--- config.mk ---
export PLATFORM = asap7
export DESIGN_NAME = mips_data_mem_arbiter
export DESIGN_NICKNAME = d
export VERILOG_FILES = /design/src/rtl/mips_data_mem_arbiter.sv
export SDC_FILE = /design/constraint.sdc
export NUM_CORES = 1
export LEC_CHECK = 0
export ABC_AREA = 1
export ABC_CLOCK_PERIOD_IN_PS = 260
export BUFFER_PORTS_ARGS = -buffer_cell BUFx2_ASAP7_75t_R
export CORE_ASPECT_RATIO = 1.4
export CORE_UTILIZATION = 40
export CORNER = TC
export DETAILED_ROUTE_END_ITERATION = 12
export PLACE_DENSITY = 0.68
export SETUP_SLACK_MARGIN = 2.0
export SYNTH_ARGS = -nofsm -noshare
export SYNTH_HDL_FRONTEND = slang
export SYNTH_SLANG_ARGS = --single-unit
--- constraint.sdc ---
# times in ps, capacitances in fF
create_clock -name clk -period 260 [get_ports clk]
set_clock_uncertainty 15 [all_clocks]
set_input_delay 52 -clock clk [delete_from_list [all_inputs] [get_ports clk]]
set_output_delay 52 -clock clk [all_outputs]
set_load 0.5 [all_outputs]
--- src/rtl/mips_data_mem_arbiter.sv ---
// Round-robin arbiter sharing one data-memory port between the CPU (port 0)
// and a loader/debug master (port 1); one fixed-latency transaction at a time.
module mips_data_mem_arbiter #(
  parameter int LATENCY = 1,
  parameter int AW      = 32,
  parameter int DW      = 32
) (
  input  logic          clk,
  input  logic          reset,
  input  logic          clk_enable,
  input  logic          m0_req,
  input  logic          m0_write,
  input  logic [AW-1:0] m0_address,
  input  logic [DW-1:0] m0_writedata,
  output logic [DW-1:0] m0_readdata,
  output logic          m0_ack,
  output logic          m0_err,
  input  logic          m1_req,
  input  logic          m1_write,
  input  logic [AW-1:0] m1_address,
  input  logic [DW-1:0] m1_writedata,
  output logic [DW-1:0] m1_readdata,
  output logic          m1_ack,
  output logic          m1_err,
  output logic [AW-1:0] mem_address,
  output logic          mem_write,
  output logic          mem_read,
  output logic [DW-1:0] mem_writedata,
  input  logic [DW-1:0] mem_readdata,
  output logic          busy,
  output logic          last_grant
);

  typedef enum logic [1:0] {
    ST_IDLE   = 2'd0,
    ST_ACCESS = 2'd1,
    ST_DONE   = 2'd2
  } state_t;

  localparam int            CW       = (LATENCY > 1) ? $clog2(LATENCY) : 1;
  localparam logic [CW-1:0] CNT_LAST = CW'(LATENCY - 1);

  state_t        state_q, state_d;
  logic [CW-1:0] cnt_q, cnt_d;
  logic          gnt_q, gnt_d;
  logic          wr_q, wr_d;
  logic          last_grant_q, last_grant_d;
  logic          busy_q, busy_d;
  logic          mem_read_q, mem_read_d;
  logic          mem_write_q, mem_write_d;
  logic [AW-1:0] mem_address_q, mem_address_d;
  logic [DW-1:0] mem_writedata_q, mem_writedata_d;
  logic          m0_ack_q, m0_ack_d, m0_err_q, m0_err_d;
  logic          m1_ack_q, m1_ack_d, m1_err_q, m1_err_d;
  logic [DW-1:0] m0_rdata_q, m0_rdata_d, m1_rdata_q, m1_rdata_d;

  logic          sel_s;
  logic          sel_write_s;
  logic [AW-1:0] sel_addr_s;
  logic [DW-1:0] sel_wdata_s;

  // Requester selection: on contention the port that did not win last time goes.
  always_comb begin
    sel_s       = (m0_req && m1_req) ? ~last_grant_q : m1_req;
    sel_write_s = sel_s ? m1_write     : m0_write;
    sel_addr_s  = sel_s ? m1_address   : m0_address;
    sel_wdata_s = sel_s ? m1_writedata : m0_writedata;
  end

  // Next-state and registered-output computation.
  always_comb begin
    state_d         = state_q;
    cnt_d           = cnt_q;
    gnt_d           = gnt_q;
    wr_d            = wr_q;
    last_grant_d    = last_grant_q;
    mem_read_d      = mem_read_q;
    mem_write_d     = mem_write_q;
    mem_address_d   = mem_address_q;
    mem_writedata_d = mem_writedata_q;
    m0_ack_d        = 1'b0;
    m0_err_d        = 1'b0;
    m1_ack_d        = 1'b0;
    m1_err_d        = 1'b0;
    m0_rdata_d      = m0_rdata_q;
    m1_rdata_d      = m1_rdata_q;

    case (state_q)
      ST_IDLE: begin
        if (m0_req || m1_req) begin
          gnt_d        = sel_s;
          last_grant_d = sel_s;
          wr_d         = sel_write_s;
          cnt_d        = '0;
          // Misaligned requests complete without touching memory.
          if (sel_addr_s[1:0] != 2'b00) begin
            state_d = ST_DONE;
            if (sel_s) begin
              m1_ack_d   = 1'b1;
              m1_err_d   = 1'b1;
              m1_rdata_d = '0;
            end else begin
              m0_ack_d   = 1'b1;
              m0_err_d   = 1'b1;
              m0_rdata_d = '0;
            end
          end else begin
            state_d         = ST_ACCESS;
            mem_read_d      = ~sel_write_s;
            mem_write_d     = sel_write_s;
            mem_address_d   = sel_addr_s;
            mem_writedata_d = sel_wdata_s;
          end
        end else begin
          state_d = ST_IDLE;
        end
      end
      ST_ACCESS: begin
        cnt_d = cnt_q + CW'(1);
        if (cnt_q == CNT_LAST) begin
          state_d     = ST_DONE;
          mem_read_d  = 1'b0;
          mem_write_d = 1'b0;
          if (gnt_q) begin
            m1_ack_d   = 1'b1;
            m1_rdata_d = wr_q ? '0 : mem_readdata;
          end else begin
            m0_ack_d   = 1'b1;
            m0_rdata_d = wr_q ? '0 : mem_readdata;
          end
        end else begin
          state_d = ST_ACCESS;
        end
      end
      ST_DONE: begin
        state_d = ST_IDLE;
      end
      default: begin
        state_d     = ST_IDLE;
        mem_read_d  = 1'b0;
        mem_write_d = 1'b0;
      end
    endcase

    busy_d = (state_d != ST_IDLE);
  end

  // State and output registers; everything freezes while clk_enable is low.
  always_ff @(posedge clk or negedge reset) begin
    if (!reset) begin
      state_q         <= ST_IDLE;
      cnt_q           <= '0;
      gnt_q           <= 1'b0;
      wr_q            <= 1'b0;
      last_grant_q    <= 1'b1;
      busy_q          <= 1'b0;
      mem_read_q      <= 1'b0;
      mem_write_q     <= 1'b0;
      mem_address_q   <= '0;
      mem_writedata_q <= '0;
      m0_ack_q        <= 1'b0;
      m0_err_q        <= 1'b0;
      m1_ack_q        <= 1'b0;
      m1_err_q        <= 1'b0;
      m0_rdata_q      <= '0;
      m1_rdata_q      <= '0;
    end else if (clk_enable) begin
      state_q         <= state_d;
      cnt_q           <= cnt_d;
      gnt_q           <= gnt_d;
      wr_q            <= wr_d;
      last_grant_q    <= last_grant_d;
      busy_q          <= busy_d;
      mem_read_q      <= mem_read_d;
      mem_write_q     <= mem_write_d;
      mem_address_q   <= mem_address_d;
      mem_writedata_q <= mem_writedata_d;
      m0_ack_q        <= m0_ack_d;
      m0_err_q        <= m0_err_d;
      m1_ack_q        <= m1_ack_d;
      m1_err_q        <= m1_err_d;
      m0_rdata_q      <= m0_rdata_d;
      m1_rdata_q      <= m1_rdata_d;
    end
  end

  assign m0_readdata   = m0_rdata_q;
  assign m0_ack        = m0_ack_q;
  assign m0_err        = m0_err_q;
  assign m1_readdata   = m1_rdata_q;
  assign m1_ack        = m1_ack_q;
  assign m1_err        = m1_err_q;
  assign mem_address   = mem_address_q;
  assign mem_write     = mem_write_q;
  assign mem_read      = mem_read_q;
  assign mem_writedata = mem_writedata_q;
  assign busy          = busy_q;
  assign last_grant    = last_grant_q;

endmodule

==> results of run 1 <==
[routing by layer]
metal	track usage	wire length, um	vias to the layer above
M5	0.0389	185	0
M7	0	0	-
M4	0.0322	287	200
M1	-	-	3997
M6	0	0	0
M3	0.231	1800	640
M2	0.207	1070	5582
[state kept, by name (all words and copies together) (netlist names)]
signal,cells
m0_ack,1
mem_write,1
cnt_q,1
m0_readdata,32
m0_err,1
busy,1
m1_readdata,32
mem_read,1
last_grant,1
state_q,2
mem_writedata,32
gnt_q,1
wr_q,1
mem_address,32
m1_ack,1
m1_err,1
[metrics by stage]
step | util | hold WS, ps | cell area [um^2]
final | 0.623 | 4.77 | 188
after global routing | 0.623 | 0.428 | 188
after CTS | 0.588 | 1.67 | 177
after detailed placement | 0.518 | 41.5 | 156
after global placement | 0.518 | 41.4 | 156
after floorplan | - | 10.3 | 128
[logic make-up (layout without fill, tap and decap cells)]
kind of cell | count (synthesis) | count (layout) | share of synthesized area
AND/OR/NAND/NOR | 258 | 259 | 0.225
AO/OA/AOI/OAI | 247 | 247 | 0.214
buffers and inverters | 243 | 811 | 0.121
flip-flops | 141 | 141 | 0.440
other | 1 | 141 | 0.000360
[layout by cell type, fill, tap and decap left out]
cell type and n:
AO22x2 1, INVx4 4, AND3x1 31, NAND3x2 11
INVx3 4, INVx5 1, BUFx4f 4, AO21x1 102
BUFx16f 2, AND3x4 1, NAND2x1 63, BUFx12f 22
TIEHIx1 141, AOI211x1 1, OAI21x1 136, INVx1 151
AND3x2 1, BUFx3 160, AOI22x1 1, AND2x4 3
BUFx10 20, AND2x2 62, BUFx8 5, OR3x1 1
BUFx24 1, INVx2 31, AND2x6 1, NAND2x2 49
DFFASRHQNx1 141, AO32x1 1, NAND3x1 21, BUFx6f 39
NOR2x1 11, AOI21x1 5, BUFx2 364, BUFx4 3
NOR2x2 4
[final cells by class]
class / instances / share of cell area
well taps: 152 / 0.0236
clock inverters: 7 / 0.00310
inverters: 183 / 0.0453
clock buffers: 25 / 0.0253
multi-input cells: 506 / 0.297
repair inverters: 1 / 0.000310
tie cells: 141 / 0.0328
repair buffers: 595 / 0.288
flip-flops and latches: 141 / 0.284
[where the power goes]
part | switching, mW | total [mW] | internal [mW]
sequential | 0.139 | 1.00 | 0.862
clock | 0.261 | 0.644 | 0.383
combinational | 0.825 | 1.78 | 0.952
total | 1.23 | 3.42 | 2.20
[what timing repair did]
action                     4_1_cts  5_1_grt
gates resized for setup         93      100
hold buffers                    99        0
setup endpoints to repair      138      246
gates cloned                    17        4
setup buffers                   23       73
hold endpoints to repair       144        0
pin swaps                       22       41
[final timing paths]
path | start | cells past startpoint | slack (ps) | to
hold / removal | m0_write | 6 | 5 | mem_read$_DFFE_PN0P_
hold reg to reg | mem_address[16]$_DFFE_PN0P_ | 1 | 41 | mem_address[16]$_DFFE_PN0P_
max in group asynchronous | reset | 4 | 125 | last_grant$_DFFE_PN1P_
setup / recovery | last_grant$_DFFE_PN1P_ | 10 | -41 | m1_readdata[7]$_DFFE_PN0P_
min in group asynchronous | reset | 4 | 12 | mem_address[26]$_DFFE_PN0P_
setup reg to reg | last_grant$_DFFE_PN1P_ | 10 | -41 | m1_readdata[7]$_DFFE_PN0P_
[critical path: cells and delay by family, from the launching register on]
kind	cells	cell delay, ps
buffers and inverters	5	101
DFF	1	65
and+or+nand+nor	2	26
AOI/OAI and AO/OA	3	68
==> insert_results.sql, run 1 <==
INSERT INTO impl_metrics (metric_group, metric, value, unit) VALUES
('logic_synthesis', 'yosysSeqAreaShare', '0.440', ''),
('placement', 'place.detailed.hpwl', '2300', 'um'),
('cells_and_area', 'instances_no_fill', '1751', ''),
('sta', 'max_clock_freq', '3320', 'MHz'),
('floorplanning', 'ios', '303', ''),
('cells_and_area', 'net_total_in_the_final_layout', '1753', ''),
('logic_synthesis', 'netlist.top_cell.by_area', 'DFFASRHQNx1', ''),
('sta', 'layout_min_cycle_time', '301', 'ps'),
('logic_synthesis', 'synthDistinctLibCells', '27', ''),
('logic_synthesis', 'netlist.area_leader.share', '0.440', ''),
('cells_and_area', 'fillCellCount', '1500', ''),
('placement', 'minimum_setup_slack_after_placement', '-44.2', 'ps'),
('logic_synthesis', 'yosys_warnings', '1', ''),
('sta', 'setup_slack', '-41.0', 'ps'),
('logic_synthesis', 'synth_common_cells', 'INVx1 (177), DFFASRHQNx1 (141), OAI21x1 (136), AO21x1 (102), NAND2x1 (97)', ''),
('logic_synthesis', 'synth_async_sr_flop_share', '1.00', ''),
('route', 'vias_per_cell', '5.95', ''),
('critical_path', 'critical_path.endpoint_type', 'register', ''),
('sta', 'final-max-slew-violation-count', '0', ''),
('logic_synthesis', 'synth_top_flop_cell', 'DFFASRHQNx1', ''),
('sta', 'final-setup-viol-count', '136', ''),
('clock_tree', 'clk_transition_reported_paths', '16', 'ps'),
('min_path', 'hold_path.class', 'in2reg', ''),
('floorplanning', 'die_w', '16.7', 'um'),
('critical_path', 'critical_path_required', '309', 'ps'),
('logic_synthesis', 'post_synth_instance_area', '121', 'um^2'),
('critical_path', 'crit_path_cell_trace', 'BUFx3, INVx2, AOI21x1, NAND2x1, AOI21x1, INVx4, BUFx6f, BUFx12f, AO21x1, NAND2x1', ''),
('critical_path', 'arrival', '350', 'ps'),
('sta', 'slew-limit-headroom', '0.609', ''),
('cells_and_area', 'register_area', '53.5', 'um^2'),
('route', 'dr.pass1.iters', '4', ''),
('sta', 'tightestPinTransition', '125', 'ps'),
('critical_path', 'path_max_fanout', '8', ''),
('route', 'remaining_routing_drc_violations', '0', ''),
('status', 'run_status', 'finished with violations', ''),
('critical_path', 'crit_path_start_kind', 'register', ''),
('floorplanning', 'placement_rows', '76', ''),
('placement', 'globalplace.congestion', '0.546', ''),
('critical_path', 'worst-setup-path-type', 'reg2reg', ''),
('power', 'power.density', '18200', 'mW/mm^2'),
('grt', 'grt_start_max_net_pins', '47', ''),
('cells_and_area', 'area_growth', '54.7', '%'),
('cells_and_area', 'multi_input_comb_area', '55.9', 'um^2'),
('logic_synthesis', 'synth.most_common_cell', 'INVx1', ''),
('power', 'totalPowerFinal', '3.42', 'mW'),
('floorplanning', 'die_area', '378', 'um^2'),
('placement', 'dp.cells', '1503', ''),
('grt', 'wire_length_of_the_first_global_routing_pass', '5000', 'um'),
('clock_tree', 'cts_root_buffer', 'BUFx4', ''),
('placement', 'port-buffer-count', '302', ''),
('logic_synthesis', 'synth.avg_cell_area', '0.136', 'um^2'),
('sta', 'rsz0062_at_grt', 'true', ''),
('floorplanning', 'die_h', '22.6', 'um'),
('clock_tree', 'clock_tree.buffer_depth', '2', ''),
('power', 'ir_drop', '6.11', 'mV'),
('power', 'leakagePower', '168', 'nW'),
('route', 'route.detailed.wl_per_inst', '1.91', 'um'),
('grt', 'globalRouteOverflowTotal', '0', ''),
('grt', 'vias_in_the_first_global_route', '9836', ''),
('clock_tree', 'tritoncts_clock_tree', 'built', ''),
('floorplanning', 'core-area', '301', 'um^2'),
('sta', 'finalHoldViolCount', '0', ''),
('floorplanning', 'floorplan.initialDensity', '0.403', ''),
('clock_tree', 'clock_sinks', '141', ''),
('critical_path', 'worst_path_max_delay_cell', 'DFFASRHQNx1', ''),
('clock_tree', 'cts_made_buffers', '17', ''),
('job', 'timing.max_cap.violations', '0', ''),
('sta', 'setup_tns', '-4275', 'ps'),
('clock_tree', 'clk-insertion-delay-late', '85', 'ps'),
('route', 'postRouteWirelength', '3340', 'um'),
('status', 'failed_checks', 'negative setup slack', ''),
('sta', 'period_share', '1.16', ''),
('clock_tree', 'htreeDepth', '4', ''),
('route', 'ant_nets', '0', ''),
('cells_and_area', 'drive_above_1_share', '0.496', ''),
('critical_path', 'worst_path_largest_cell_delay', '65', 'ps'),
('cells_and_area', 'insertedDiodeCount', '0', ''),
('logic_synthesis', 'number_of_cells_produced_by_synthesis', '890', ''),
('route', 'dr.first_iter.drc_count', '151', ''),
('logic_synthesis', 'synth-seq-cells', '141', ''),
('grt', 'grt.total_usage', '0.105', ''),
('route', 'vias', '10400', ''),
('logic_synthesis', 'synth_top_cells_by_area', 'DFFASRHQNx1 (44%), OAI21x1 (13%), AO21x1 (7.3%)', '');
(Power assumes the default switching activity.)
==> run 2: changes to the inputs <==
--- a/config.mk
+++ b/config.mk
@@ -8,7 +8,7 @@
 export ABC_AREA = 1
 export ABC_CLOCK_PERIOD_IN_PS = 260
 export BUFFER_PORTS_ARGS = -buffer_cell BUFx2_ASAP7_75t_R
-export CORE_ASPECT_RATIO = 1.4
+export CORE_ASPECT_RATIO = 0.75
 export CORE_UTILIZATION = 40
 export CORNER = TC
 export DETAILED_ROUTE_END_ITERATION = 12
==> run 2 against run 1 <==
The run still ends with negative setup slack unresolved; global-route usage rose by 0.092 points; sequential cell count did not move; maximum frequency rose by 2.3%; register-to-register slack improved by 7 ps; clock-buffer cell count fell by 3; sequential power barely moved; via count rose by 2.0%; critical endpoint is now m1_readdata[6]$_DFFE_PN0P_; largest power group unchanged.
==> insert_results.sql, run 2 (synthesis gave the netlist of run 1 again) <==
INSERT INTO impl_metrics (metric_group, metric, value, unit) VALUES
('placement', 'dp.cells', '1457', ''),
('route', 'm4RoutedLength', '422', 'um'),
('grt', 'globalRouteOverflowTotal', '0', ''),
('floorplanning', 'die_h', '17.1', 'um'),
('route', 'sum_of_routed_wire_segments_on_m2', '1190', 'um'),
('clock_tree', 'clock_sinks', '141', ''),
('placement', 'minimum_setup_slack_after_placement', '-42.2', 'ps'),
('critical_path', 'critical_path_required', '309', 'ps'),
('cells_and_area', 'drive_above_1_share', '0.513', ''),
('grt', 'wire_length_of_the_first_global_routing_pass', '5040', 'um'),
('grt', 'grt.total_usage', '0.106', ''),
('critical_path', 'arrival', '343', 'ps'),
('critical_path', 'path_max_fanout', '21', ''),
('sta', 'tightestPinTransition', '107', 'ps'),
('power', 'totalPowerFinal', '3.39', 'mW'),
('power', 'ir_drop', '6.86', 'mV'),
('job', 'timing.max_cap.violations', '0', ''),
('placement', 'placed_area', '155', 'um^2'),
('route', 'route.detailed.wl_per_inst', '1.96', 'um'),
('cells_and_area', 'instances_no_fill', '1719', ''),
('cells_and_area', 'mostFrequentLayoutCell', 'BUFx2', ''),
('cells_and_area', 'area_growth', '56.3', '%'),
('cells_and_area', 'fillCellCount', '1492', ''),
('sta', 'layout_min_cycle_time', '294', 'ps'),
('route', 'remaining_routing_drc_violations', '0', ''),
('cells_and_area', 'final_cell_area', '190', 'um^2'),
('clock_tree', 'tritoncts_clock_tree', 'built', ''),
('floorplanning', 'ios', '303', ''),
('floorplanning', 'floorplan.initialDensity', '0.407', ''),
('route', 'dr.pass1.iters', '4', ''),
('floorplanning', 'core-area', '298', 'um^2'),
('critical_path', 'worst-setup-path-type', 'reg2reg', ''),
('sta', 'final-setup-viol-count', '134', ''),
('route', 'dr.first_iter.drc_count', '205', ''),
('sta', 'final-max-slew-violation-count', '0', ''),
('critical_path', 'critical_path.endpoint_type', 'register', ''),
('grt', 'vias_in_the_first_global_route', '10000', ''),
('floorplanning', 'die_area', '378', 'um^2'),
('clock_tree', 'clk_transition_reported_paths', '16', 'ps'),
('placement', 'place.detailed.hpwl', '2310', 'um'),
('min_path', 'hold_path.class', 'in2reg', ''),
('placement', 'port-buffer-count', '302', ''),
('power', 'leakagePower', '175', 'nW'),
('cells_and_area', 'most-common-layout-cells', 'BUFx2 (379), INVx1 (148), BUFx3 (148)', ''),
('sta', 'finalHoldViolCount', '0', ''),
('route', 'vias_per_cell', '6.18', ''),
('sta', 'period_share', '1.13', ''),
('floorplanning', 'die_w', '22.1', 'um'),
('clock_tree', 'cts_root_buffer', 'BUFx4', ''),
('cells_and_area', 'net_total_in_the_final_layout', '1763', ''),
('grt', 'grt_start_max_net_pins', '48', ''),
('clock_tree', 'htreeDepth', '4', ''),
('route', 'postRouteWirelength', '3370', 'um'),
('sta', 'slew-limit-headroom', '0.665', ''),
('cells_and_area', 'insertedDiodeCount', '0', ''),
('clock_tree', 'cts_made_buffers', '17', ''),
('placement', 'globalplace.congestion', '0.549', ''),
('floorplanning', 'placement_rows', '55', ''),
('sta', 'rsz0062_at_grt', 'true', ''),
('critical_path', 'crit_path_start_kind', 'register', ''),
('clock_tree', 'clock_tree.buffer_depth', '2', ''),
('power', 'power.density', '17900', 'mW/mm^2'),
('status', 'failed_checks', 'negative setup slack', ''),
('route', 'vias', '10600', ''),
('route', 'ant_nets', '0', ''),
('status', 'run_status', 'finished with violations', ''),
('clock_tree', 'clk-insertion-delay-late', '86', 'ps'),
('sta', 'setup_slack', '-34.3', 'ps'),
('sta', 'max_clock_freq', '3400', 'MHz'),
('route', 'dr_wl_m3', '1580', 'um');
run 2: critical path, stage by stage (launching register included):
cell and delay (ps):
DFFASRHQNx1 67, OAI21x1 34, NAND2x1 20, NAND2x1 23, NOR2x2 23, BUFx10 36
AO21x1 31, NAND2x1 11
run 2: layout make-up:
class	instances	area, um^2	share of cell area
Timing Repair inverter	1	0.117	0.000615
Sequential cell	141	53.5	0.282
Inverter	183	8.57	0.0452
Clock inverter	10	1.12	0.00592
Multi-Input combinational cell	507	57.1	0.301
Clock buffer	22	4.33	0.0228
Tap cell	110	3.21	0.0169
Timing Repair Buffer	604	55.8	0.294
Tie cell	141	6.17	0.0325
run 2: repair_timing:
action | 4_1_cts | 5_1_grt
hold buffers | 99 | 2
endpoints found under the hold margin | 148 | 3
setup buffers | 28 | 79
cloned | 23 | 4
resized for setup | 136 | 97
pin swaps | 46 | 20
endpoints found under the setup margin | 134 | 232
run 2: final timing paths:
kind | start | to | slack (ps) | depth (start not counted)
setup / recovery | last_grant$_DFFE_PN1P_ | m1_readdata[6]$_DFFE_PN0P_ | -34 | 7
hold / removal | m0_writedata[26] | mem_writedata[26]$_DFFE_PN0P_ | 6 | 5
setup reg to reg | last_grant$_DFFE_PN1P_ | m1_readdata[6]$_DFFE_PN0P_ | -34 | 7
hold reg to reg | mem_writedata[8]$_DFFE_PN0P_ | mem_writedata[8]$_DFFE_PN0P_ | 41 | 1
max in group asynchronous | reset | last_grant$_DFFE_PN1P_ | 130 | 4
min in group asynchronous | reset | m0_ack$_DFFE_PN0P_ | 19 | 4
run 2: per-stage QoR:
step                hold slack (ps)  setup TNS (ps)  utilization
floorplan                      10.3           -2116            -
global route                  0.794           -4229        0.636
CTS                          0.0572           -2632        0.603
detailed placement             41.5           -4623        0.519
global placement               41.3           -4261        0.519
finish                         5.77           -2954        0.636
run 2: per-layer routing:
metal,vias up,global-route usage,share of wire
M6,0,0,0
M7,-,0,0
M2,5640,0.240,0.35
M3,754,0.205,0.47
M4,213,0.0430,0.13
M5,0,0.0314,0.053
M1,4018,-,-
run 2: report_power, final:
group / internal [mW] / switching (mW) / total, mW
Clock: 0.362 / 0.277 / 0.639
Combinational: 0.931 / 0.819 / 1.75
Sequential: 0.861 / 0.140 / 1.00
==> run 3: changes to the inputs <==
--- a/config.mk
+++ b/config.mk
@@ -14,6 +14,7 @@
 export DETAILED_ROUTE_END_ITERATION = 12
 export PLACE_DENSITY = 0.68
 export SETUP_SLACK_MARGIN = 2.0
+export SKIP_CTS_REPAIR_TIMING = 1
 export SYNTH_ARGS = -nofsm -noshare
 export SYNTH_HDL_FRONTEND = slang
 export SYNTH_SLANG_ARGS = --single-unit
==> run 3 against run 2 <==
The flow still finishes with violations (negative setup slack); first-iteration DRC count increased by 2.9%; final area shrank 1.2%; largest power group unchanged; power fell by 1.4%; global-route usage shrank 1.3 points; critical endpoint is now m1_readdata[12]$_DFFE_PN0P_; critical path type unchanged; clock-buffer cell count stayed put; via count shrank 0.65%; combinational power is 3% lower.
==> insert_results.sql, run 3 (synthesis gave the netlist of run 1 again) <==
INSERT INTO impl_metrics (metric_group, metric, value, unit) VALUES
('power', 'p_int', '2.12', 'mW'),
('placement', 'port-buffer-count', '302', ''),
('clock_tree', 'cts_root_buffer', 'BUFx4', ''),
('sta', 'period_share', '1.13', ''),
('clock_tree', 'clk_transition_reported_paths', '16', 'ps'),
('min_path', 'hold-path-endpoint', 'mem_address[13]$_DFFE_PN0P_', ''),
('critical_path', 'worst_path_max_delay_cell', 'DFFASRHQNx1', ''),
('sta', 'tightestPinTransition', '117', 'ps'),
('cells_and_area', 'net_total_in_the_final_layout', '1746', ''),
('floorplanning', 'die_w', '22.1', 'um'),
('grt', 'grt_start_max_net_pins', '48', ''),
('route', 'route.detailed.wl_per_inst', '1.95', 'um'),
('cells_and_area', 'insertedDiodeCount', '0', ''),
('sta', 'setup_tns', '-2765', 'ps'),
('status', 'failed_checks', 'negative setup slack', ''),
('clock_tree', 'clk-insertion-delay-late', '85', 'ps'),
('cells_and_area', 'area_growth', '54.4', '%'),
('min_path', 'timing.hold.worst_path_depth', '5', ''),
('critical_path', 'slack_of_the_worst_reg_to_reg_path', '-34', 'ps'),
('critical_path', 'crit_path_cell_trace', 'AND2x4, BUFx6f, INVx3, AOI21x1, INVx4, BUFx6f, AO21x1, NAND2x2', ''),
('critical_path', 'critical_path_required', '310', 'ps'),
('placement', 'place.detailed.hpwl', '2310', 'um'),
('critical_path', 'worst-setup-path-type', 'reg2reg', ''),
('critical_path', 'crit_path_start_kind', 'register', ''),
('power', 'sequentialPowerShare', '0.300', ''),
('power', 'p_clk_frac', '0.191', ''),
('sta', 'rsz0062_at_grt', 'true', ''),
('sta', 'layout_min_cycle_time', '294', 'ps'),
('sta', 'final-max-slew-violation-count', '0', ''),
('power', 'ir_drop', '5.55', 'mV'),
('route', 'vias_per_cell', '6.20', ''),
('power', 'power.density', '17800', 'mW/mm^2'),
('floorplanning', 'placement_rows', '55', ''),
('clock_tree', 'cts_made_buffers', '17', ''),
('critical_path', 'worst_r2r_endpoint', 'm1_readdata[12]$_DFFE_PN0P_', ''),
('sta', 'final-setup-viol-count', '133', ''),
('cells_and_area', 'mostFrequentLayoutCell', 'BUFx2', ''),
('grt', 'wire_length_of_the_first_global_routing_pass', '4450', 'um'),
('critical_path', 'critical-path-top-cell-by-count', 'BUFx6f', ''),
('route', 'remaining_routing_drc_violations', '0', ''),
('critical_path', 'critPathBufInv', '4', ''),
('floorplanning', 'core-area', '298', 'um^2'),
('grt', 'grt.total_usage', '0.0924', ''),
('critical_path', 'path_delay_family', 'buffers and inverters', ''),
('route', 'postRouteWirelength', '3320', 'um'),
('critical_path', 'start_of_the_worst_register_to_register_path', 'state_q[1]$_DFFE_PN0P_', ''),
('power', 'power.net_switching', '1.22', 'mW'),
('job', 'timing.max_cap.violations', '0', ''),
('grt', 'vias_in_the_first_global_route', '9087', ''),
('placement', 'dp.cells', '1457', ''),
('placement', 'globalplace.congestion', '0.549', ''),
('sta', 'finalHoldViolCount', '0', ''),
('power', 'switching_share', '0.364', ''),
('critical_path', 'path_max_fanout', '16', ''),
('route', 'ant_nets', '0', ''),
('clock_tree', 'tritoncts_clock_tree', 'built', ''),
('clock_tree', 'htreeDepth', '4', ''),
('clock_tree', 'clock_tree.buffer_depth', '2', ''),
('grt', 'globalRouteOverflowTotal', '0', ''),
('critical_path', 'worst_path_largest_cell_delay', '70', 'ps'),
('sta', 'max_clock_freq', '3400', 'MHz'),
('cells_and_area', 'drive_above_1_share', '0.497', ''),
('floorplanning', 'floorplan.initialDensity', '0.407', ''),
('status', 'run_status', 'finished with violations', ''),
('min_path', 'startpoint_of_the_tightest_hold_check_path', 'm0_address[13]', ''),
('clock_tree', 'clock_sinks', '141', ''),
('route', 'dr.first_iter.drc_count', '211', ''),
('power', 'pwr-share-comb', '0.509', ''),
('min_path', 'hold_path.class', 'in2reg', ''),
('sta', 'slew-limit-headroom', '0.636', ''),
('cells_and_area', 'instances_no_fill', '1702', ''),
('floorplanning', 'die_h', '17.1', 'um'),
('route', 'dr.pass1.iters', '4', ''),
('cells_and_area', 'most-common-layout-cells', 'BUFx2 (386), INVx1 (147), DFFASRHQNx1 (141), TIEHIx1 (141), BUFx3 (140)', ''),
('critical_path', 'arrival', '343', 'ps'),
('floorplanning', 'ios', '303', ''),
('route', 'vias', '10600', ''),
('floorplanning', 'die_area', '378', 'um^2'),
('critical_path', 'r2r.worst_path.cells', '8', ''),
('critical_path', 'critical_path.endpoint_type', 'register', ''),
('power', 'leakagePower', '169', 'nW'),
('sta', 'setup_slack', '-33.9', 'ps');
==> run 3: final cells by class <==
class | instances | area (um^2)
repair buffers | 589 | 53.3
tie cells | 141 | 6.17
well taps | 110 | 3.21
flip-flops and latches | 141 | 53.5
multi-input cells | 506 | 57.3
clock buffers | 22 | 4.33
fillers | 1487 | 111
inverters | 183 | 8.57
clock inverters | 10 | 1.12
==> run 3: worst max-delay path by stage <==
stage	end	from	cells past startpoint	slack, ps
global placement	mem_address[14]$_DFFE_PN0P_	m0_req	9	-38
floorplan	m1_readdata[12]$_DFFE_PN0P_	state_q[1]$_DFFE_PN0P_	10	-20
CTS	m1_readdata[15]$_DFFE_PN0P_	state_q[1]$_DFFE_PN0P_	8	-38
global route	m1_readdata[21]$_DFFE_PN0P_	state_q[1]$_DFFE_PN0P_	8	-38
finish	m1_readdata[12]$_DFFE_PN0P_	state_q[1]$_DFFE_PN0P_	8	-34
detailed placement	m1_readdata[13]$_DFFE_PN0P_	m0_req	10	-42
==> run 3: per-stage QoR <==
stage	power (mW)	setup WS [ps]	instance area (um^2)	hold slack, ps	util
after floorplan	1.85	-19.6	128	10.3	-
after detailed placement	2.31	-42.2	155	41.5	0.519
after CTS	2.94	-37.6	160	-42.6	0.537
after global routing	3.46	-38.5	187	0.0274	0.628
after global placement	2.29	-38.1	155	41.3	0.519
final	3.34	-33.9	187	5.87	0.628
==> run 3: power groups by stage <==
stage	clock network [mW]	logic, mW	registers (mW)
global route	0.664	1.78	1.02
CTS	0.645	1.28	1.02
floorplan	0	0.838	1.01
detailed placement	0	1.27	1.03
global placement	0	1.26	1.03
finish	0.637	1.70	1.00
==> run 3: metal layers <==
| metal | routed length, um | up-vias | part of all wire | GRT usage |
|---|---|---|---|---|
| M7 | 0 | - | 0 | 0 |
| M6 | 0 | 0 | 0 | 0 |
| M5 | 182 | 0 | 0.055 | 0.0322 |
| M4 | 394 | 217 | 0.12 | 0.0457 |
| M3 | 1550 | 721 | 0.47 | 0.174 |
| M2 | 1190 | 5635 | 0.36 | 0.205 |
| M1 | - | 3983 | - | - |
==> run 3: worst register-to-register path: stages (launching register included) <==
cell and delay [ps]:
DFFASRHQNx1 70, AND2x4 30, BUFx6f 20, INVx3 8
AOI21x1 22, INVx4 23, BUFx6f 37, AO21x1 37
NAND2x2 12
